This design was run with modified .lib files in place of the original ASAP7 PDK's. Gate delays, capacitances and power were changed (see the excerpt below), so these are not the results of the original ASAP7. The PDK's .lef, .gds and wire RC files are unchanged.

--- config.mk ---
export PLATFORM = asap7
export DESIGN_NAME = barrett_reduce_pipe
export DESIGN_NICKNAME = d
export VERILOG_FILES = /design/src/rtl/ntt_pkg.sv /design/src/rtl/barrett_pipe_slot.sv /design/src/rtl/barrett_reduce_pipe.sv
export SDC_FILE = /design/constraint.sdc
export NUM_CORES = 1
export LEC_CHECK = 0
export BC_NLDM_LIB_FILES = /design/modified/asap7sc7p5t_AO_RVT_FF_nldm_211120.lib /design/modified/asap7sc7p5t_INVBUF_RVT_FF_nldm_220122.lib /design/modified/asap7sc7p5t_OA_RVT_FF_nldm_211120.lib /design/modified/asap7sc7p5t_SIMPLE_RVT_FF_nldm_211120.lib /design/modified/asap7sc7p5t_SEQ_RVT_FF_nldm_220123.lib
export BUFFER_PORTS_ARGS = -buffer_cell BUFx2_ASAP7_75t_R
export CAP_MARGIN = 20
export CORE_MARGIN = 3
export CORE_UTILIZATION = 40
export CORNER = BC
export CTS_BUF_LIST = BUFx16f_ASAP7_75t_R
export CTS_CLUSTER_DIAMETER = 15
export DETAILED_ROUTE_END_ITERATION = 12
export PLACE_DENSITY = 0.59
export REMOVE_ABC_BUFFERS = 1
export SLEW_MARGIN = 15
export SYNTH_ARGS = -nofsm -noshare
export SYNTH_HDL_FRONTEND = slang
export SYNTH_SLANG_ARGS = --single-unit
--- constraint.sdc ---
# times in ps, capacitances in fF
create_clock -name clk -period 450 [get_ports clk]
set_input_delay 45 -clock clk [delete_from_list [all_inputs] [get_ports clk]]
set_output_delay 45 -clock clk [all_outputs]
set_load 2 [all_outputs]
--- src/rtl/ntt_pkg.sv ---
// Shared constants for the NTT arithmetic blocks: standard moduli and the
// Barrett multiplier helper.
package ntt_pkg;

   localparam int KYBER_Q     = 3329;
   localparam int DILITHIUM_Q = 8380417;

   // Barrett constant M = floor(2^k / q).
   function automatic logic [63:0] barrett_m(input int unsigned q, input int unsigned k);
      return (64'd1 << k) / 64'(q);
   endfunction

endpackage

--- src/rtl/barrett_pipe_slot.sv ---
// One valid/ready register slice. It loads whenever it is empty or its
// downstream neighbour takes its current contents this cycle.
module barrett_pipe_slot #(
   parameter int W        = 8,
   parameter bit RST_DATA = 1'b0
)(
   input  logic         clk,
   input  logic         rst_n,
   input  logic         up_valid,
   input  logic [W-1:0] up_data,
   output logic         up_ready,
   output logic         valid,
   output logic [W-1:0] data,
   input  logic         dn_ready
);

   assign up_ready = !valid || dn_ready;

   always_ff @(posedge clk or negedge rst_n) begin
      if (!rst_n)        valid <= 1'b0;
      else if (up_ready) valid <= up_valid;
   end

   // Only the output slice clears its payload; inner payloads stay unreset.
   generate
      if (RST_DATA) begin : g_rst
         always_ff @(posedge clk or negedge rst_n) begin
            if (!rst_n)                    data <= '0;
            else if (up_ready && up_valid) data <= up_data;
         end
      end else begin : g_nrst
         always_ff @(posedge clk) begin
            if (up_ready && up_valid) data <= up_data;
         end
      end
   endgenerate

endmodule

--- src/rtl/barrett_reduce_pipe.sv ---
// Three-stage pipelined Barrett reduction r = x mod Q with valid/ready
// handshakes and a sideband tag carried alongside each operand.
module barrett_reduce_pipe
   import ntt_pkg::*;
#(
   parameter int QW   = 12,
   parameter int Q    = KYBER_Q,
   parameter int XW   = 2*QW,
   parameter int K    = 2*QW,
   parameter int TAGW = 8
)(
   input  logic            clk,
   input  logic            rst_n,
   input  logic            in_valid,
   output logic            in_ready,
   input  logic [XW-1:0]   x,
   input  logic [TAGW-1:0] in_tag,
   output logic            out_valid,
   input  logic            out_ready,
   output logic [QW-1:0]   r,
   output logic [TAGW-1:0] out_tag
);

   localparam int P1W = XW + K + 1;     // x*M product
   localparam int P2W = K + QW;         // t*Q product
   localparam int TW  = XW - QW + 1;    // t <= x/Q < 2^(XW-QW+1)
   localparam int RW  = QW + 2;         // r0 < 3Q fits here
   localparam int W1  = TAGW + XW + P1W;
   localparam int W2  = TAGW + XW + P2W;
   localparam int W3  = TAGW + QW;

   localparam logic [63:0]    M     = barrett_m(Q, K);
   localparam logic [P1W-1:0] M_EXT = P1W'(M);

   logic            s1_valid, s2_valid, s3_valid;
   logic            s2_up_ready, s3_up_ready;
   logic [W1-1:0]   s1_data;
   logic [W2-1:0]   s2_data;
   logic [W3-1:0]   s3_data;

   logic [TAGW-1:0] s1_tag, s2_tag;
   logic [XW-1:0]   s1_x, s2_x;
   logic [P1W-1:0]  s1_xm;
   logic [P2W-1:0]  s2_tq;
   logic [TW-1:0]   t;
   logic [P2W-1:0]  tq;
   logic [RW-1:0]   r0, r_next;

   assign {s1_tag, s1_x, s1_xm} = s1_data;
   assign {s2_tag, s2_x, s2_tq} = s2_data;

   barrett_pipe_slot #(.W(W1), .RST_DATA(1'b0)) u_s1 (
      .clk      (clk),
      .rst_n    (rst_n),
      .up_valid (in_valid),
      .up_data  ({in_tag, x, P1W'(x) * M_EXT}),
      .up_ready (in_ready),
      .valid    (s1_valid),
      .data     (s1_data),
      .dn_ready (s2_up_ready)
   );

   assign t  = TW'(s1_xm >> K);
   assign tq = P2W'(t) * P2W'(Q);

   barrett_pipe_slot #(.W(W2), .RST_DATA(1'b0)) u_s2 (
      .clk      (clk),
      .rst_n    (rst_n),
      .up_valid (s1_valid),
      .up_data  ({s1_tag, s1_x, tq}),
      .up_ready (s2_up_ready),
      .valid    (s2_valid),
      .data     (s2_data),
      .dn_ready (s3_up_ready)
   );

   // The true difference is below 3Q, so modular arithmetic at RW bits is exact.
   assign r0 = RW'(s2_x) - RW'(s2_tq);

   always_comb begin
      r_next = r0;
      if (r0 >= RW'(2*Q))  r_next = r0 - RW'(2*Q);
      else if (r0 >= RW'(Q)) r_next = r0 - RW'(Q);
   end

   barrett_pipe_slot #(.W(W3), .RST_DATA(1'b1)) u_s3 (
      .clk      (clk),
      .rst_n    (rst_n),
      .up_valid (s2_valid),
      .up_data  ({s2_tag, QW'(r_next)}),
      .up_ready (s3_up_ready),
      .valid    (s3_valid),
      .data     (s3_data),
      .dn_ready (out_ready)
   );

   assign out_valid      = s3_valid;
   assign {out_tag, r}   = s3_data;

endmodule

--- asap7_excerpts/config.mk ---
# Some lines of asap7/config.mk
# The design's config.mk overrides what is set with ?=.
export DONT_USE_CELLS          = *x1p*_ASAP7* *xp*_ASAP7*
export DONT_USE_CELLS          += SDF* ICG*
export IO_PLACER_H             ?= M4
export IO_PLACER_V             ?= M5
export PLACE_DENSITY ?= 0.60
export MIN_ROUTING_LAYER       ?= M2
export MIN_CLK_ROUTING_LAYER   ?= M4
export MAX_ROUTING_LAYER       ?= M7
--- asap7_excerpts/tech.lef ---
# Some lines of asap7/lef/asap7_tech_1x_201209.lef
LAYER M1
  TYPE ROUTING ;
  DIRECTION VERTICAL ;
  PITCH 0.036 ;
  WIDTH 0.018 ;
END M1
LAYER M2
  TYPE ROUTING ;
  DIRECTION HORIZONTAL ;
  WIDTH 0.018 ;
  PITCH 0.045 0.036 ;
END M2
LAYER M3
  TYPE ROUTING ;
  DIRECTION VERTICAL ;
  PITCH 0.036 ;
  WIDTH 0.018 ;
END M3
LAYER M4
  TYPE ROUTING ;
  DIRECTION HORIZONTAL ;
  PITCH 0.048 ;
  WIDTH 0.024 ;
END M4
LAYER M5
  TYPE ROUTING ;
  DIRECTION VERTICAL ;
  PITCH 0.048 ;
  WIDTH 0.024 ;
END M5
LAYER M6
  TYPE ROUTING ;
  DIRECTION HORIZONTAL ;
  PITCH 0.064 ;
  WIDTH 0.032 ;
END M6
LAYER M7
  TYPE ROUTING ;
  DIRECTION VERTICAL ;
  PITCH 0.064 ;
  WIDTH 0.032 ;
  TYPE ROUTING ;
  DIRECTION VERTICAL ;
END M7
# Some lines of asap7/lef/asap7sc7p5t_28_R_1x_220121a.lef
SITE asap7sc7p5t
  CLASS CORE ;
  SIZE 0.054 BY 0.270 ;
END asap7sc7p5t
--- asap7_excerpts/setRC.tcl ---
# Some lines of asap7/setRC.tcl
# kohm/um and fF/um, for estimates until the routed wires are extracted.
set_layer_rc -layer M2 -resistance 4.62311E-02 -capacitance 1.84542E-01
set_layer_rc -layer M3 -resistance 3.63251E-02 -capacitance 1.53955E-01
set_layer_rc -layer M4 -resistance 2.03083E-02 -capacitance 1.89434E-01
set_layer_rc -layer M5 -resistance 1.93005E-02 -capacitance 1.71593E-01
set_layer_rc -layer M6 -resistance 1.18619E-02 -capacitance 1.76146E-01
set_layer_rc -layer M7 -resistance 1.25311E-02 -capacitance 1.47030E-01
set_wire_rc -signal -resistance 3.23151E-02 -capacitance 1.73323E-01
set_wire_rc -clock -resistance 5.13971E-02 -capacitance 1.44549E-01
--- asap7_excerpts/modified/cells.lib ---
/* Modified .lib (not the original ASAP7 values) */
/* Excerpt of the modified library that the flow read. It holds, for a selection of cell families,
   the type with the most instances after synthesis of the first run. Some cells of the worst setup
   path after synthesis of the first run are included. Some of that path's arcs have their delay
   table, with only the index points near the path's slews and loads. Of an arc's conditions, only
   those that set its delay on the path are kept. The other tables are samples, cut to their first
   index points. Units and nominal conditions, the same in each file, are given once. Other cells,
   attributes and tables are omitted. */
/* /design/modified/asap7sc7p5t_AO_RVT_FF_nldm_211120.lib (modified) */
library (asap7sc7p5t_AO_RVT_FF_nldm_211120) {
  delay_model : table_lookup;
  capacitive_load_unit (1,ff);
  leakage_power_unit : "1pW";
  time_unit : "1ps";
  voltage_unit : "1V";
  nom_voltage : 0.77;
  lu_table_template (delay_template_7x7_x1) {
    variable_1 : input_net_transition;
    variable_2 : total_output_net_capacitance;
  }
  cell (AO21x1_ASAP7_75t_R) {
    area : 0.08748;
    leakage_power () {
      value : 46.7486;
    }
    pin (Y) {
      direction : output;
      function : "(A1 * A2) + (B)";
      timing () {
        related_pin : "B";
        timing_sense : positive_unate;
        timing_type : combinational;
        when : "(!A1 * A2)";
        cell_fall (delay_template_7x7_x1) {
          index_1 ("5, 10");
          index_2 ("0.72, 1.44, 2.88");
          values ( \
            "8.24225, 9.4429, 11.5287", \
            "8.85539, 10.057, 12.1366" \
          );
        }
      }
    }
    pin (A1) {
      direction : input;
      capacitance : 0.483606;
    }
    pin (A2) {
      direction : input;
      capacitance : 0.494655;
    }
    pin (B) {
      direction : input;
      capacitance : 0.494881;
    }
  }
}
/* /design/modified/asap7sc7p5t_INVBUF_RVT_FF_nldm_220122.lib (modified) */
library (asap7sc7p5t_INVBUF_RVT_FF_nldm_211120) {
  lu_table_template (delay_template_7x7_x1) {
    variable_1 : input_net_transition;
    variable_2 : total_output_net_capacitance;
  }
  cell (BUFx2_ASAP7_75t_R) {
    area : 0.0729;
    leakage_power () {
      value : 44.3591;
    }
    pin (Y) {
      direction : output;
      function : "A";
      timing () {
        related_pin : "A";
        timing_sense : positive_unate;
        timing_type : combinational;
        cell_rise (delay_template_7x7_x1) {
          index_1 ("5, 10");
          index_2 ("1.44, 2.88, 5.76");
          values ( \
            "6.54483, 7.72436, 9.81592", \
            "7.33125, 8.50777, 10.6006" \
          );
        }
      }
    }
    pin (A) {
      direction : input;
      capacitance : 0.525108;
    }
  }
  cell (INVx1_ASAP7_75t_R) {
    area : 0.04374;
    leakage_power () {
      value : 15.6558;
    }
    pin (Y) {
      direction : output;
      function : "!A";
      timing () {
        related_pin : "A";
        timing_sense : negative_unate;
        timing_type : combinational;
        cell_rise (delay_template_7x7_x1) {
          index_1 ("5, 10, 20");
          index_2 ("1.44, 2.88, 5.76, 11.52, 23.04");
          values ( \
            "3.62383, 5.57869, 9.43439, 17.1416, 32.543", \
            "4.47393, 6.41998, 10.2958, 17.9874, 33.3444", \
            "5.89285, 8.19789, 12.0757, 19.743, 35.0641" \
          );
        }
      }
    }
    pin (A) {
      direction : input;
      capacitance : 0.69739;
    }
  }
}
/* /design/modified/asap7sc7p5t_OA_RVT_FF_nldm_211120.lib (modified) */
library (asap7sc7p5t_OA_RVT_FF_nldm_211120) {
  lu_table_template (delay_template_7x7_x1) {
    variable_1 : input_net_transition;
    variable_2 : total_output_net_capacitance;
  }
  cell (OA21x2_ASAP7_75t_R) {
    area : 0.10206;
    leakage_power () {
      value : 44.9893;
    }
    pin (Y) {
      direction : output;
      function : "(A1 * B) + (A2 * B)";
      timing () {
        related_pin : "A2";
        timing_sense : positive_unate;
        timing_type : combinational;
        cell_rise (delay_template_7x7_x1) {
          index_1 ("5, 10");
          index_2 ("1.44, 2.88");
          values ( \
            "7.91144, 9.23192", \
            "8.62815, 9.94843" \
          );
        }
      }
    }
    pin (A1) {
      direction : input;
      capacitance : 0.544154;
    }
    pin (A2) {
      direction : input;
      capacitance : 0.570671;
    }
    pin (B) {
      direction : input;
      capacitance : 0.559962;
    }
  }
}
/* /design/modified/asap7sc7p5t_SIMPLE_RVT_FF_nldm_211120.lib (modified) */
library (asap7sc7p5t_SIMPLE_RVT_FF_nldm_250407) {
  lu_table_template (delay_template_7x7) {
    variable_1 : input_net_transition;
    variable_2 : total_output_net_capacitance;
  }
  power_lut_template (power_template_7x7) {
    variable_1 : input_transition_time;
    variable_2 : total_output_net_capacitance;
  }
  cell (AND2x2_ASAP7_75t_R) {
    area : 0.08748;
    cell_leakage_power : 65.8004;
    leakage_power () {
      value : 65.8004;
    }
    pin (Y) {
      direction : output;
      function : "(A * B)";
    }
    pin (A) {
      direction : input;
      capacitance : 0.463732;
    }
    pin (B) {
      direction : input;
      capacitance : 0.473149;
    }
  }
  cell (AND4x1_ASAP7_75t_R) {
    area : 0.10206;
    pin (Y) {
      direction : output;
      function : "(A * B * C * D)";
      timing () {
        related_pin : "D";
        timing_sense : positive_unate;
        timing_type : combinational;
        cell_rise (delay_template_7x7) {
          index_1 ("5, 10");
          index_2 ("0.72, 1.44");
          values ( \
            "12.4936, 14.1681", \
            "12.8398, 14.5128" \
          );
        }
      }
    }
    pin (A) {
      direction : input;
      capacitance : 0.539224;
    }
    pin (B) {
      direction : input;
      capacitance : 0.503364;
    }
    pin (C) {
      direction : input;
      capacitance : 0.501931;
    }
    pin (D) {
      direction : input;
      capacitance : 0.516646;
    }
  }
  cell (FAx1_ASAP7_75t_R) {
    area : 0.20412;
    cell_leakage_power : 55.2634;
    leakage_power () {
      value : 55.2634;
    }
    pin (CON) {
      direction : output;
      function : "(!A * !B) + (!A * !CI) + (!B * !CI)";
      internal_power () {
        related_pin : "CI";
        rise_power (power_template_7x7) {
          index_1 ("5, 10, 20");
          index_2 ("0.72, 1.44");
          values ( \
            "0.907712, 0.913963", \
            "0.894353, 0.904157", \
            "0.873335, 0.887633" \
          );
        }
      }
    }
    pin (SN) {
      direction : output;
      function : "(A * B * !CI) + (A * !B * CI) + (!A * B * CI) + (!A * !B * !CI)";
      timing () {
        related_pin : "B";
        timing_sense : non_unate;
        timing_type : combinational;
        cell_fall (delay_template_7x7) {
          index_1 ("20, 40, 80");
          index_2 ("0.72, 1.44, 2.88, 5.76, 11.52");
          values ( \
            "18.7815, 24.5062, 35.6587, 57.5541, 101.081", \
            "22.2303, 28.2112, 39.5194, 61.4722, 105.024", \
            "27.26, 34.1689, 46.6807, 69.334, 113.008" \
          );
        }
      }
    }
    pin (A) {
      direction : input;
      capacitance : 2.06371;
    }
    pin (B) {
      direction : input;
      capacitance : 2.2644;
    }
    pin (CI) {
      direction : input;
      capacitance : 1.6678;
    }
  }
  cell (NAND2x1_ASAP7_75t_R) {
    area : 0.08748;
    cell_leakage_power : 31.3998;
    leakage_power () {
      value : 31.3998;
    }
    pin (Y) {
      direction : output;
      function : "(!A) + (!B)";
      timing () {
        related_pin : "A";
        timing_sense : negative_unate;
        timing_type : combinational;
        cell_rise (delay_template_7x7) {
          index_1 ("5, 10, 20");
          index_2 ("0.72, 1.44");
          values ( \
            "4.18767, 5.26889", \
            "5.07275, 6.16043", \
            "6.63892, 7.93309" \
          );
        }
      }
    }
    pin (A) {
      direction : input;
      capacitance : 1.18688;
    }
    pin (B) {
      direction : input;
      capacitance : 1.1886;
    }
  }
  cell (NOR2x1_ASAP7_75t_R) {
    area : 0.08748;
    cell_leakage_power : 19.2666;
    leakage_power () {
      value : 19.2666;
    }
    pin (Y) {
      direction : output;
      function : "(!A * !B)";
      timing () {
        related_pin : "B";
        timing_sense : negative_unate;
        timing_type : combinational;
        cell_fall (delay_template_7x7) {
          index_1 ("5, 10, 20");
          index_2 ("0.72, 1.44, 2.88");
          values ( \
            "3.28582, 4.32515, 6.30477", \
            "4.04343, 5.17122, 7.17014", \
            "5.02187, 6.5131, 8.89787" \
          );
        }
      }
    }
    pin (A) {
      direction : input;
      capacitance : 0.827974;
    }
    pin (B) {
      direction : input;
      capacitance : 0.839184;
    }
  }
  cell (OR3x1_ASAP7_75t_R) {
    area : 0.08748;
    cell_leakage_power : 29.1227;
    leakage_power () {
      value : 29.1227;
    }
    pin (Y) {
      direction : output;
      function : "(A) + (B) + (C)";
      timing () {
        related_pin : "A";
        timing_sense : positive_unate;
        timing_type : combinational;
        cell_rise (delay_template_7x7) {
          index_1 ("5, 10");
          index_2 ("0.72, 1.44, 2.88");
          values ( \
            "6.49059, 7.84297, 10.3778", \
            "7.40493, 8.75901, 11.2987" \
          );
        }
      }
    }
    pin (A) {
      direction : input;
      capacitance : 0.712528;
    }
    pin (B) {
      direction : input;
      capacitance : 0.668374;
    }
    pin (C) {
      direction : input;
      capacitance : 0.704432;
    }
  }
  cell (TIEHIx1_ASAP7_75t_R) {
    area : 0.04374;
    cell_leakage_power : 0.501611;
    leakage_power () {
      value : 0.501611;
    }
    pin (H) {
      direction : output;
      function : "1";
    }
  }
  cell (XNOR2x1_ASAP7_75t_R) {
    area : 0.17496;
    pin (Y) {
      direction : output;
      function : "(A * B) + (!A * !B)";
      timing () {
        related_pin : "B";
        timing_sense : positive_unate;
        timing_type : combinational;
        when : "A";
        cell_rise (delay_template_7x7) {
          index_1 ("10, 20, 40");
          index_2 ("0.72, 1.44, 2.88");
          values ( \
            "10.2158, 11.1817, 12.829", \
            "11.3696, 12.3457, 14.006", \
            "13.0782, 14.0729, 15.768" \
          );
        }
      }
    }
    pin (A) {
      direction : input;
      capacitance : 1.74847;
    }
    pin (B) {
      direction : input;
      capacitance : 1.76721;
    }
  }
  cell (XNOR2x2_ASAP7_75t_R) {
    area : 0.16038;
    cell_leakage_power : 58.6587;
    leakage_power () {
      value : 58.6587;
    }
    pin (Y) {
      direction : output;
      function : "(A * B) + (!A * !B)";
      internal_power () {
        related_pin : "B";
        rise_power (power_template_7x7) {
          index_1 ("5, 10, 20");
          index_2 ("1.44, 2.88, 5.76");
          values ( \
            "1.56314, 1.58781, 1.60874", \
            "1.5482, 1.5714, 1.59361", \
            "1.53915, 1.56281, 1.58523" \
          );
        }
      }
    }
    pin (A) {
      direction : input;
      capacitance : 1.12553;
    }
    pin (B) {
      direction : input;
      capacitance : 1.05491;
    }
  }
}
/* /design/modified/asap7sc7p5t_SEQ_RVT_FF_nldm_220123.lib (modified) */
library (asap7sc7p5t_SEQ_RVT_FF_nldm_220123) {
  lu_table_template (delay_template_7x7) {
    variable_1 : input_net_transition;
    variable_2 : total_output_net_capacitance;
  }
  power_lut_template (passive_power_template_7x1) {
    variable_1 : input_transition_time;
  }
  cell (DFFHQNx1_ASAP7_75t_R) {
    area : 0.2916;
    leakage_power () {
      value : 91.9258;
    }
    pin (QN) {
      direction : output;
      function : "IQN";
      timing () {
        related_pin : "CLK";
        timing_sense : non_unate;
        timing_type : rising_edge;
        cell_rise (delay_template_7x7) {
          index_1 ("5, 10");
          index_2 ("0.72, 1.44");
          values ( \
            "20.928, 22.9934", \
            "21.9032, 23.944" \
          );
        }
      }
    }
    pin (CLK) {
      direction : input;
      capacitance : 0.443708;
      internal_power () {
        when : "(!D * !QN)";
        fall_power (passive_power_template_7x1) {
          index_1 ("5, 10, 20");
          values ( \
            "0.897824, 0.890577, 0.884126" \
          );
        }
      }
    }
    pin (D) {
      direction : input;
      capacitance : 0.528147;
    }
    ff (IQN,IQNN) {
      clocked_on : "CLK";
      next_state : "!D";
    }
  }
}
# results with the modified .lib
After elaboration in Yosys (flattened, before gate mapping)
Index checks and enable logic that the tools add are counted.

operators by class
  add/sub/neg operators = 3
  $mul = 2
  $lt $le $gt $ge = 2
  reductions and logical operators = 9
  multiplexer cells = 2

operators with widths
  kind                      count
  $mul A24 B13 Y37 const B  1
  $mul A13 B12 Y25 const B  1
  $mux W12                  2
  $sub A12 B12 Y12 const B  2
  $ge A14 B12 Y1 const B    1
  $ge A14 B13 Y1 const B    1
  $sub A14 B14 Y14          1
  $logic_and A1 B1 Y1       3
  $logic_not A1 Y1          3
  $logic_or A1 B1 Y1        3

word-level totals
  logic and storage cells = 24
  flip-flop bits (word level) = 149
  bits of input ports = 36
  output and inout bits = 22

Longest topological paths before layout
Gate-level depths: netlist of the first run.

  depth in word-level cells = 5
  depth in mapped cells = 23
  gate-level depth less buffers = 23

Modules after synthesis
From an unflattened synthesis of the first run, not the netlist that was laid out.

unflattened totals
  cells, all modules = 1,935
  area, all modules = 235.963 sq um

by module, submodules not included
  module                     instances  area each (sq um)  cells each  seq. area each (sq um)
  barrett_reduce_pipe        1          131.424            1,165       0.000
  barrett_pipe_slot at u_s1  1          49.368             366         23.999
  barrett_pipe_slot at u_s2  1          40.766             309         20.208
  barrett_pipe_slot at u_s3  1          14.405             95          7.961

Worst setup path after synthesis of the first run
No wires, ideal clock.

  kind = input to register
  start = input port x[10]
  end = register u_s1.data[31]
  arrival time = 329.3 ps
  path slack = 111.6 ps
  setup time = 9.1 ps
  stages on the path = 16
  data required time = 440.9 ps
  path buffers = 0
  cells stage by stage = INVx1 > FAx1 > FAx1 > INVx1 > FAx1 > FAx1 > FAx1 > XOR2x2 > AND4x1 > OA211x2 > NOR2x1 > OA22x2 > AO21x1 > OAI21x1 > XNOR2x1 > OA21x2

between the ends
  cells in the longest elaborated chain, start to end = 1

ends and longest elaborated chain
  what                  line                       text
  from (decl)           barrett_reduce_pipe.sv:16  input logic [XW-1:0] x,
  $mul A24 B13 Y37      barrett_reduce_pipe.sv:56  .up_data ({in_tag, x, P1W'(x) * M_EXT}),
  to (signal assigned)  barrett_pipe_slot.sv:33    if (up_ready && up_valid) data <= up_data;
  to (decl)             barrett_pipe_slot.sv:13    output logic [W-1:0] data,

Every way passes these cells.
A chain may end at the register's enable or synchronous reset.

Worst setup path after layout of the first run
Ends and elaborated chain as after synthesis.

Use of the excerpt's cells after synthesis of the first run
cells by type
  cell              count  total area (sq um)
  INVx1             229    10.016
  FAx1              135    27.556
  AND2x2            84     7.348
  NAND2x1           73     6.386
  DFFHQNx1          71     20.704
  XNOR2x2           69     11.066
  OA21x2            61     6.226
  NOR2x1            46     4.024
  AO21x1            45     3.937
  OR3x1             31     2.712
  BUFx2             29     2.114
  XNOR2x1           13     2.274
  AND4x1            8      0.816
  TIEHIx1           1      0.044
  other types (28)  290    43.317
  all cells         1,185  148.541

Worst setup path after synthesis of the first run, arc by arc
No wires, ideal clock.

launch
  kind = input to register
  input arrival = 45.0 ps

arcs
  cell     timing arc  transitions   input slew (ps)  fanout  output load (fF)  cell delay (ps)  arrival at the output (ps)
  INVx1    A -> Y      fall -> rise  0.0              3       5.99              8.9              53.9
  FAx1     CI -> SN    rise -> rise  18.8             3       4.50              46.7             100.6
  FAx1     B -> SN     rise -> fall  54.6             1       0.70              23.9             124.4
  INVx1    A -> Y      fall -> rise  14.5             1       1.67              5.4              129.9
  FAx1     CI -> SN    rise -> rise  7.0              1       1.67              23.2             153.1
  FAx1     CI -> SN    rise -> rise  25.3             1       2.26              30.9             184.0
  FAx1     B -> SN     rise -> fall  31.5             4       4.32              48.9             232.9
  XOR2x2   A -> Y      fall -> rise  40.5             3       3.17              23.1             256.0
  AND4x1   D -> Y      rise -> rise  9.8              1       0.50              12.3             268.3
  OA211x2  A2 -> Y     rise -> rise  5.3              2       2.03              10.5             278.8
  NOR2x1   B -> Y      rise -> fall  6.2              1       0.54              3.2              282.0
  OA22x2   B2 -> Y     fall -> fall  4.1              1       0.49              8.8              290.8
  AO21x1   B -> Y      fall -> fall  3.3              2       2.07              10.1             301.0
  OAI21x1  A2 -> Y     fall -> rise  7.4              5       4.98              10.0             310.9
  XNOR2x1  B -> Y      rise -> rise  17.8             1       0.57              10.9             321.8
  OA21x2   A2 -> Y     rise -> rise  7.7              1       0.53              7.5              329.3

end of the path
  arrival time = 329.3 ps
  data required time = 440.9 ps
  path slack = 111.6 ps

# results with the modified .lib
==> results_dict.tcl, run 1 <==
set metrics [dict create \
    hold_depth 1 \
    maxSlewHeadroom_pct 56.8 \
    insertion_delay_ps 21 \
    finalMaxSlewViolations 0 \
    antenna_left 0 \
    viasPerCell 6.72 \
    fin_skew_ps 3.62 \
    grt_pass1_wl_microns 4490 \
    area_growth_pct 7.46 \
    synth_cell_types 42 \
    yosys_warnings 1 \
    io_buffers 57 \
    r2r_slack_ps 158 \
    syn_inst 1185 \
    yosys.area_share.simple_pct 20.0 \
    hold_start "u_s1.data[36]" \
    cts-resized-gates 0 \
    synth_compound_area_share_pct 14.8 \
    core_area_sq_um 363 \
    cpPeakStageDelay_ps 50 \
    cts_tree "built" \
    num_vias 9336 \
    period_needed_ps 351 \
    use_m4_pct 1.44 \
    ys_ff_latch 94 \
    crit-reg2reg-capture "u_s3.data[1]" \
    grtUsageTotal_pct 5.32 \
    ys.flop_type "DFFHQNx1" \
    seq_area_frac_synth_pct 19.8 \
    reg2reg_depth 22 \
    async_flop_share_pct 24.5 \
    crit_top_cell "FAx1" \
    crit_family "adder cells" \
    drv_cap 0 \
    cts.sinks 94 \
    crit_path_start_kind "input port" \
    status "finished, final reports clean" \
    worst-setup-path-type "in -> reg" \
    hold_class "reg -> reg" \
    start_util_pct 40.9 \
    synthXorXnorAreaFrac_pct 15.1 \
    min_to "u_s1.data[36]" \
    post-cts-setup-buffers 0 \
    end_kind "flop" \
    grt_pass1_vias 8974 \
    tightest_slew_ps 138 \
    grtUsagem3_pct 10.4 \
    antenna_cells 0 \
    routed_wl_microns 2760 \
    io_pins 58 \
    rsz0062_at_grt "no" \
    routedWlPerCell_microns 1.98 \
    drc 0 \
    drtIter0Drc 267 \
    drive_above_1_share_pct 35.0 \
    syn_area_sq_um 149 \
    cts_hold_buf 0 \
    fin_util_pct 43.9 \
    grt_max_degree 52 \
    synth-adder-area-share_pct 21.7 \
    setup_viol 0 \
    die_w_microns 25.3 \
    clock.fmax_ghz 2.85 \
    clkSlewWorstSetupHoldPaths_ps 5 \
    finalHoldViolations 0 \
    fin_hold_ws_ps 20.3 \
    cts_max_path_buffers 2 \
    h-tree-depth 3 \
    grt-busiest-layer "M2" \
    dieArea_sq_um 639 \
    cp.arrival_ps 361 \
    hpwl_microns 2390 \
    avgSynthCellArea_sq_um 0.125 \
    grt_overflow 0 \
    synth_comb_area_leader "adder cells" \
    path_buf_inv 3 \
    gp_congestion 0.566 \
    cp_cell_sequence "BUFx2, INVx1, FAx1, FAx1, INVx1, FAx1, FAx1, FAx1, XOR2x2, AND4x1, OA211x2, NOR2x1, OA22x2, AO21x1, OAI21x1, XNOR2x1, OA21x2" \
    fin_crit_sh_pct 78.1 \
    tns_ps 0 \
    die_h_microns 25.3 \
    critPathMaxFanout 7 \
    cts_buffers 9 \
    grt_use_m2_pct 12.5 \
    nNetsFinal 1416 \
    firstDrtPassIters 4 \
    cp_slowest_cell "FAx1" \
    reg2reg_from "u_s2.data[36]" \
    std_cell_rows 70 \
    cts_root_buffer "BUFx16f" \
    critPathRequiredTime_ps 460 \
]
[through the flow]
| stage | instances | area [sq um] | setup WS, ps |
|---|---|---|---|
| 2_1_floorplan | 1174 | 147 | 112 |
| 3_3_place_gp | 1373 | 155 | 82.4 |
| 3_5_place_dp | 1374 | 156 | 77.0 |
| 4_1_cts | 1390 | 160 | 98.7 |
| 5_1_grt | 1390 | 160 | 87.9 |
| 6_report | 1390 | 160 | 98.6 |
[cell type report]
cell class / count / area (sq um)
inverter: 231 / 10.2
multi-input combinational: 826 / 106
tap: 140 / 4.08
tie: 23 / 1.01
clock buffer: 10 / 3.21
fill: 1898 / 204
sequential: 94 / 29.4
clock inverter: 6 / 0.700
timing repair buffer: 60 / 4.65
[synthesized netlist by cell type, types with 23 or more instances]
cell	count	area [sq um]
INVx1	229	10.0
FAx1	135	27.6
AND2x2	84	7.35
NAND2x1	73	6.39
DFFHQNx1	71	20.7
XNOR2x2	69	11.1
OA21x2	61	6.23
XOR2x2	57	9.14
NOR2x1	46	4.02
AO21x1	45	3.94
MAJx2	36	4.72
OR3x1	31	2.71
BUFx2	29	2.11
OR2x2	25	2.19
AND3x1	24	2.10
DFFASRHQNx1	23	8.72
[registers in the layout, indices dropped and copies added, names as in the netlist]
register / flops
u_s1.data: 35
u_s2.data: 36
u_s2.valid: 1
u_s3.data: 20
u_s3.valid: 1
u_s1.valid: 1
[cells in the final DEF, fill, tap and decap left out, types with 4 or more instances in the layout]
| master | n |
|---|---|
| OR3x1 | 31 |
| TIEHIx1 | 23 |
| AOI221x1 | 4 |
| NOR2x1 | 46 |
| AOI211x1 | 8 |
| XNOR2x2 | 69 |
| XOR2x2 | 57 |
| BUFx16f | 11 |
| NAND2x1 | 73 |
| OA22x2 | 4 |
| AOI22x1 | 7 |
| MAJx2 | 36 |
| AND3x1 | 24 |
| OR2x2 | 25 |
| OA211x2 | 14 |
| FAx1 | 135 |
| AOI21x1 | 20 |
| OA31x2 | 4 |
| AO21x1 | 45 |
| XNOR2x1 | 13 |
| OA21x2 | 61 |
| DFFASRHQNx1 | 23 |
| NOR3x1 | 4 |
| AND4x1 | 8 |
| NAND3x1 | 5 |
| OAI21x1 | 17 |
| DFFHQNx1 | 71 |
| INVx1 | 230 |
| AND2x2 | 84 |
| AND5x1 | 6 |
| OR4x1 | 11 |
| BUFx2 | 57 |
[worst max-delay path by stage]
stage                      from            end  slack [ps]  cells past startpoint
final                     x[10]  u_s1.data[31]          99                     17
after global routing      x[20]  u_s1.data[34]          88                     18
after CTS                 x[10]  u_s1.data[31]          99                     17
after detailed placement  x[10]  u_s1.data[31]          77                     17
after global placement    x[10]  u_s1.data[31]          82                     17
after floorplan           x[10]  u_s1.data[31]         112                     16
[cell families after synthesis]
group / Yosys count
fa+ha+maj: 171
simple gates: 325
buf+inv: 264
flops: 94
other cells: 1
xor+xnor: 139
compound gates: 191
[per-layer routing]
layer	wire length, microns	share of wire, %	up-vias
M5	97	3.5	0
M1	-	-	3526
M6	0	0	0
M3	1330	48	384
M7	0	0	-
M2	1120	41	5359
M4	207	7.5	67
Power of run 1 is not shown: default switching activity piles up to over one toggle a cycle in this logic, so the estimate is an artifact.
==> run 2: changes to the inputs <==
Settings changed: PLACE_DENSITY 0.59 to 0.61.
Clock period 450 ps to 290 ps, I/O delays scaled along.
# results with the modified .lib
==> run 2 against run 1 <==
Effect of this change: via count increased by 4.8%; wire length increased by 0.58%; clock skew decreased by 0.13 ps; non-clock buffer count increased by 142; sequential share of layout area decreased by 1.3 points; sequential cell count unchanged; first-iteration DRC count decreased by 40%; final cell count increased by 10%; register-to-register slack got worse by 150 ps; critical path depth increased by 2; utilization increased by 3.5 points; global-route usage about the same; largest cell class unchanged; highest routed layer unchanged.
==> results_dict.tcl, run 2 (same netlist as run 1, synthesis figures left out) <==
set metrics [dict create \
    tightest_slew_ps 118 \
    nNetsFinal 1558 \
    die_w_microns 25.3 \
    firstDrtPassIters 4 \
    gp_congestion 0.553 \
    crit_path_start_kind "input port" \
    h-tree-depth 3 \
    grt_pass1_vias 9400 \
    critPathMaxFanout 5 \
    fin_crit_sh_pct 97.3 \
    regMostFlops "u_s2.data" \
    die_h_microns 25.3 \
    start_util_pct 40.9 \
    layout_common_cells "226 x INVx1, 141 x BUFx3, 135 x FAx1" \
    hold_class "in -> async" \
    fin_skew_ps 3.49 \
    setup_viol 0 \
    largest_reg_flops 36 \
    fin_util_pct 47.4 \
    period_needed_ps 282 \
    cts_buffers 9 \
    critPathRequiredTime_ps 302 \
    cts_root_buffer "BUFx16f" \
    drc 0 \
    insertion_delay_ps 21 \
    reg_top3 "u_s2.data (36), u_s1.data (35), u_s3.data (20)" \
    clkSlewWorstSetupHoldPaths_ps 6 \
    core_area_sq_um 363 \
    std_cell_rows 70 \
    clock.fmax_ghz 3.54 \
    finalHoldViolations 0 \
    antenna_cells 0 \
    final_common_cell "INVx1" \
    grt_overflow 0 \
    cts.sinks 94 \
    grtUsageTotal_pct 5.35 \
    viasPerCell 6.39 \
    drv_cap 0 \
    crit-reg2reg-capture "u_s3.data[4]" \
    antenna_left 0 \
    area_growth_pct 15.9 \
    grt_pass1_wl_microns 4600 \
    cp.arrival_ps 294 \
    finalMaxSlewViolations 0 \
    dieArea_sq_um 639 \
    reg2reg_from "u_s2.data[37]" \
    routed_wl_microns 2770 \
    cts_tree "built" \
    reg2reg_depth 22 \
    end_kind "flop" \
    hpwl_microns 2450 \
    drtIter0Drc 161 \
    r2r_slack_ps 9 \
    num_vias 9788 \
    routedWlPerCell_microns 1.81 \
    cts_max_path_buffers 2 \
    maxSlewHeadroom_pct 63.0 \
    drive_above_1_share_pct 42.0 \
    status "finished, final reports clean" \
    worst-setup-path-type "in -> reg" \
    io_pins 58 \
    io_buffers 57 \
    grt_max_degree 52 \
    n_fill_cell 1889 \
]
## run 2: changes by cell type in the layout (fill, tap and decap cells not counted), moves of 2 or more
cell	delta
BUFx6f	+4
INVx2	+2
INVx5	+2
INVx1	-4
BUFx16f	-2
BUFx3	+139
## run 2: layout make-up
| type | count | area, sq um | share of cell area [%] |
|---|---|---|---|
| multi-input combinational | 826 | 106 | 61.8 |
| sequential | 94 | 29.4 | 17.1 |
| timing repair buffer | 202 | 17.1 | 9.92 |
| inverter | 231 | 10.2 | 5.94 |
| tap | 140 | 4.08 | 2.37 |
| clock buffer | 9 | 2.89 | 1.68 |
| clock inverter | 7 | 1.09 | 0.635 |
| tie | 23 | 1.01 | 0.584 |
## run 2: worst max-delay path by stage
stage	slack, ps	depth (start not counted)	to	start
floorplan	-32	16	u_s1.data[31]	x[10]
global placement	-21	19	u_s1.data[31]	x[19]
detailed placement	-23	19	u_s1.data[31]	x[19]
CTS	2	17	u_s1.data[31]	x[6]
global route	-0.9	20	u_s1.data[34]	x[19]
finish	8	19	u_s1.data[34]	x[20]
## run 2: timing repair
action | in CTS | in global routing
gates resized for setup | 0 | 8
setup buffers | 1 | 16
pin swaps | 1 | 32
hold buffers | 0 | 0
setup endpoints to repair | 1 | 7
## run 2: worst max-delay path, cell delays in order
cell and delay, ps:
BUFx2 7, INVx3 4, FAx1 22, BUFx3 8
INVx2 3, FAx1 27, FAx1 20, INVx1 7
FAx1 17, INVx1 6, FAx1 25, XNOR2x2 19
OR4x1 20, OR3x2 18, OR3x1 12, OR3x1 13
AND3x2 8, OR4x1 18, NAND3x1 6
## run 2: per-layer routing
layer | GRT usage, % | routed length (microns) | vias to the layer above
M1 | - | - | 3806
M2 | 12.1 | 1070 | 5563
M3 | 11.2 | 1420 | 373
M4 | 1.47 | 220 | 46
M5 | 1.04 | 64 | 0
M6 | 0 | 0 | 0
M7 | 0 | 0 | -
## run 2: per-stage QoR
stage               TNS (ps)  setup slack [ps]  hold WS [ps]  instances  cell area (sq um)
finish                     0              7.91          13.0       1532                172
detailed placement      -188             -22.9          20.3       1499                167
CTS                        0              1.64          12.1       1516                171
global placement        -156             -20.7          20.1       1499                167
floorplan               -263             -32.4          18.5       1174                147
global route           -2.82            -0.940          13.0       1532                172
Power of run 2 is left out for the same reason.
==> run 3: changes to the inputs <==
Settings changed: BUFFER_PORTS_ARGS -buffer_cell BUFx2_ASAP7_75t_R to unset, DONT_BUFFER_PORTS set to 1, PLACE_DENSITY 0.61 to 0.6.
# results with the modified .lib
==> run 3 against run 2 <==
Effect of this change: via count fell by 4.3%; register-to-register slack improved by 2 ps; setup slack better by 1.4 ps; sequential share of layout area is 0.91 points higher; die area is the same; utilization is 2.4 points lower; first-iteration DRC count is 29% higher; largest cell class unchanged; hold slack lost 4.1 ps; final cell count shrank 6.5%; critical path type unchanged; global-route usage is essentially flat; clock skew decreased by 0.90 ps.
==> results_dict.tcl, run 3 (same netlist as run 1, synthesis figures left out) <==
set metrics [dict create \
    dieArea_sq_um 639 \
    grt_pass1_vias 8873 \
    placed_area_sq_um 159 \
    design_area_sq_um 163 \
    grt_overflow 0 \
    drv_cap 0 \
    drtIter0Drc 207 \
    wl_m2_microns 1110 \
    grtUsageTotal_pct 5.33 \
    worst-setup-path-type "in -> reg" \
    antenna_cells 0 \
    status "finished, final reports clean" \
    area_growth_pct 10.1 \
    cts_root_buffer "BUFx16f" \
    crit_top_cell "FAx1" \
    finalMaxSlewViolations 0 \
    std_cell_rows 70 \
    tns_ps 0 \
    antenna_left 0 \
    final_common_cell "INVx1" \
    multiInputGateArea_sq_um 106 \
    gp_congestion 0.551 \
    fin_skew_ps 2.59 \
    largest_reg_flops 36 \
    cp.arrival_ps 292 \
    maxSlewHeadroom_pct 56.3 \
    end_kind "flop" \
    firstDrtPassIters 4 \
    cp_slowest_cell "FAx1" \
    setup_viol 0 \
    period_needed_ps 281 \
    start_util_pct 40.9 \
    critPathRequiredTime_ps 301 \
    hold_class "in -> async" \
    clkSlewWorstSetupHoldPaths_ps 5 \
    grt_max_degree 52 \
    drc 0 \
    die_w_microns 25.3 \
    io_buffers 0 \
    clock.fmax_ghz 3.56 \
    tightest_slew_ps 140 \
    regMostFlops "u_s2.data" \
    wl_m4_microns 250 \
    cpPeakStageDelay_ps 30 \
    fin_hold_ws_ps 8.97 \
    cp-startpoint "x[18]" \
    insertion_delay_ps 20 \
    viasPerCell 6.54 \
    core_area_sq_um 363 \
    reg_top3 "u_s2.data (36), u_s1.data (35), u_s3.data (20)" \
    path_buf_inv 5 \
    grt_pass1_wl_microns 4500 \
    regArea_sq_um 29.4 \
    crit_path_start_kind "input port" \
    cp_cell_sequence "INVx1, FAx1, INVx1, FAx1, FAx1, INVx1, FAx1, INVx1, FAx1, BUFx3, XNOR2x1, OR4x1, OR2x2, OR4x1, OA22x2, AO21x1, OAI21x1, XNOR2x1, OA21x2" \
    critPathMaxFanout 7 \
    cts_buffers 9 \
    hpwl_microns 2420 \
    io_pins 58 \
    finalHoldViolations 0 \
    cts_max_path_buffers 2 \
    h-tree-depth 3 \
    routedWlPerCell_microns 1.95 \
    cts-resized-gates 0 \
    die_h_microns 25.3 \
    wl_m3_microns 1360 \
    reg2reg_from "u_s2.data[0]" \
    cts_tree "built" \
    drive_above_1_share_pct 37.0 \
    n_fill_cell 1891 \
    nNetsFinal 1458 \
    layout_common_cells "231 x INVx1, 135 x FAx1, 97 x BUFx3" \
    fin_crit_sh_pct 96.8 \
    num_vias 9369 \
    crit_family "adder cells" \
    routed_wl_microns 2790 \
    cts.sinks 94 \
]
## run 3: worst paths after layout
check,end,slack (ps),cells after the start
setup reg to reg,u_s3.data[6],12,23
setup / recovery,u_s1.data[31],9,19
hold reg to reg,u_s1.data[36],21,1
hold / removal,u_s3.data[8],9,1
max in group asynchronous,u_s3.data[17],272,1
min in group clk,u_s1.data[78],10,1
## run 3: what timing repair did
| action | CTS | global route |
|---|---|---|
| endpoints found under the setup margin | 0 | 11 |
| endpoints found under the hold margin | 11 | 0 |
| hold buffers | 2 | 0 |
| setup buffers | 0 | 12 |
## run 3: area by class of cell
type	count	area share, %
Timing Repair Buffer	102	5.55
Inverter	231	6.22
Tap cell	140	2.50
Sequential cell	94	18.0
Clock inverter	7	0.276
Multi-Input combinational cell	826	65.1
Tie cell	23	0.615
Clock buffer	9	1.77
## run 3: layer usage
| layer | global-route usage [%] | vias to the layer above | part of all wire, % |
|---|---|---|---|
| M7 | 0 | - | 0 |
| M5 | 1.21 | 0 | 2.4 |
| M2 | 12.5 | 5363 | 40 |
| M1 | - | 3605 | - |
| M3 | 10.5 | 347 | 49 |
| M6 | 0 | 0 | 0 |
| M4 | 1.68 | 54 | 9.0 |
## run 3: per-stage QoR
| stage | utilization (%) | setup WS, ps | std cells |
|---|---|---|---|
| after floorplan | - | -32.4 | 1174 |
| after global placement | 43.7 | -21.7 | 1402 |
| after detailed placement | 43.7 | -21.9 | 1402 |
| after CTS | 44.7 | 1.01 | 1420 |
| after global routing | 45.0 | -0.244 | 1432 |
| final | 45.0 | 9.28 | 1432 |
Power of run 3 is left out for the same reason.
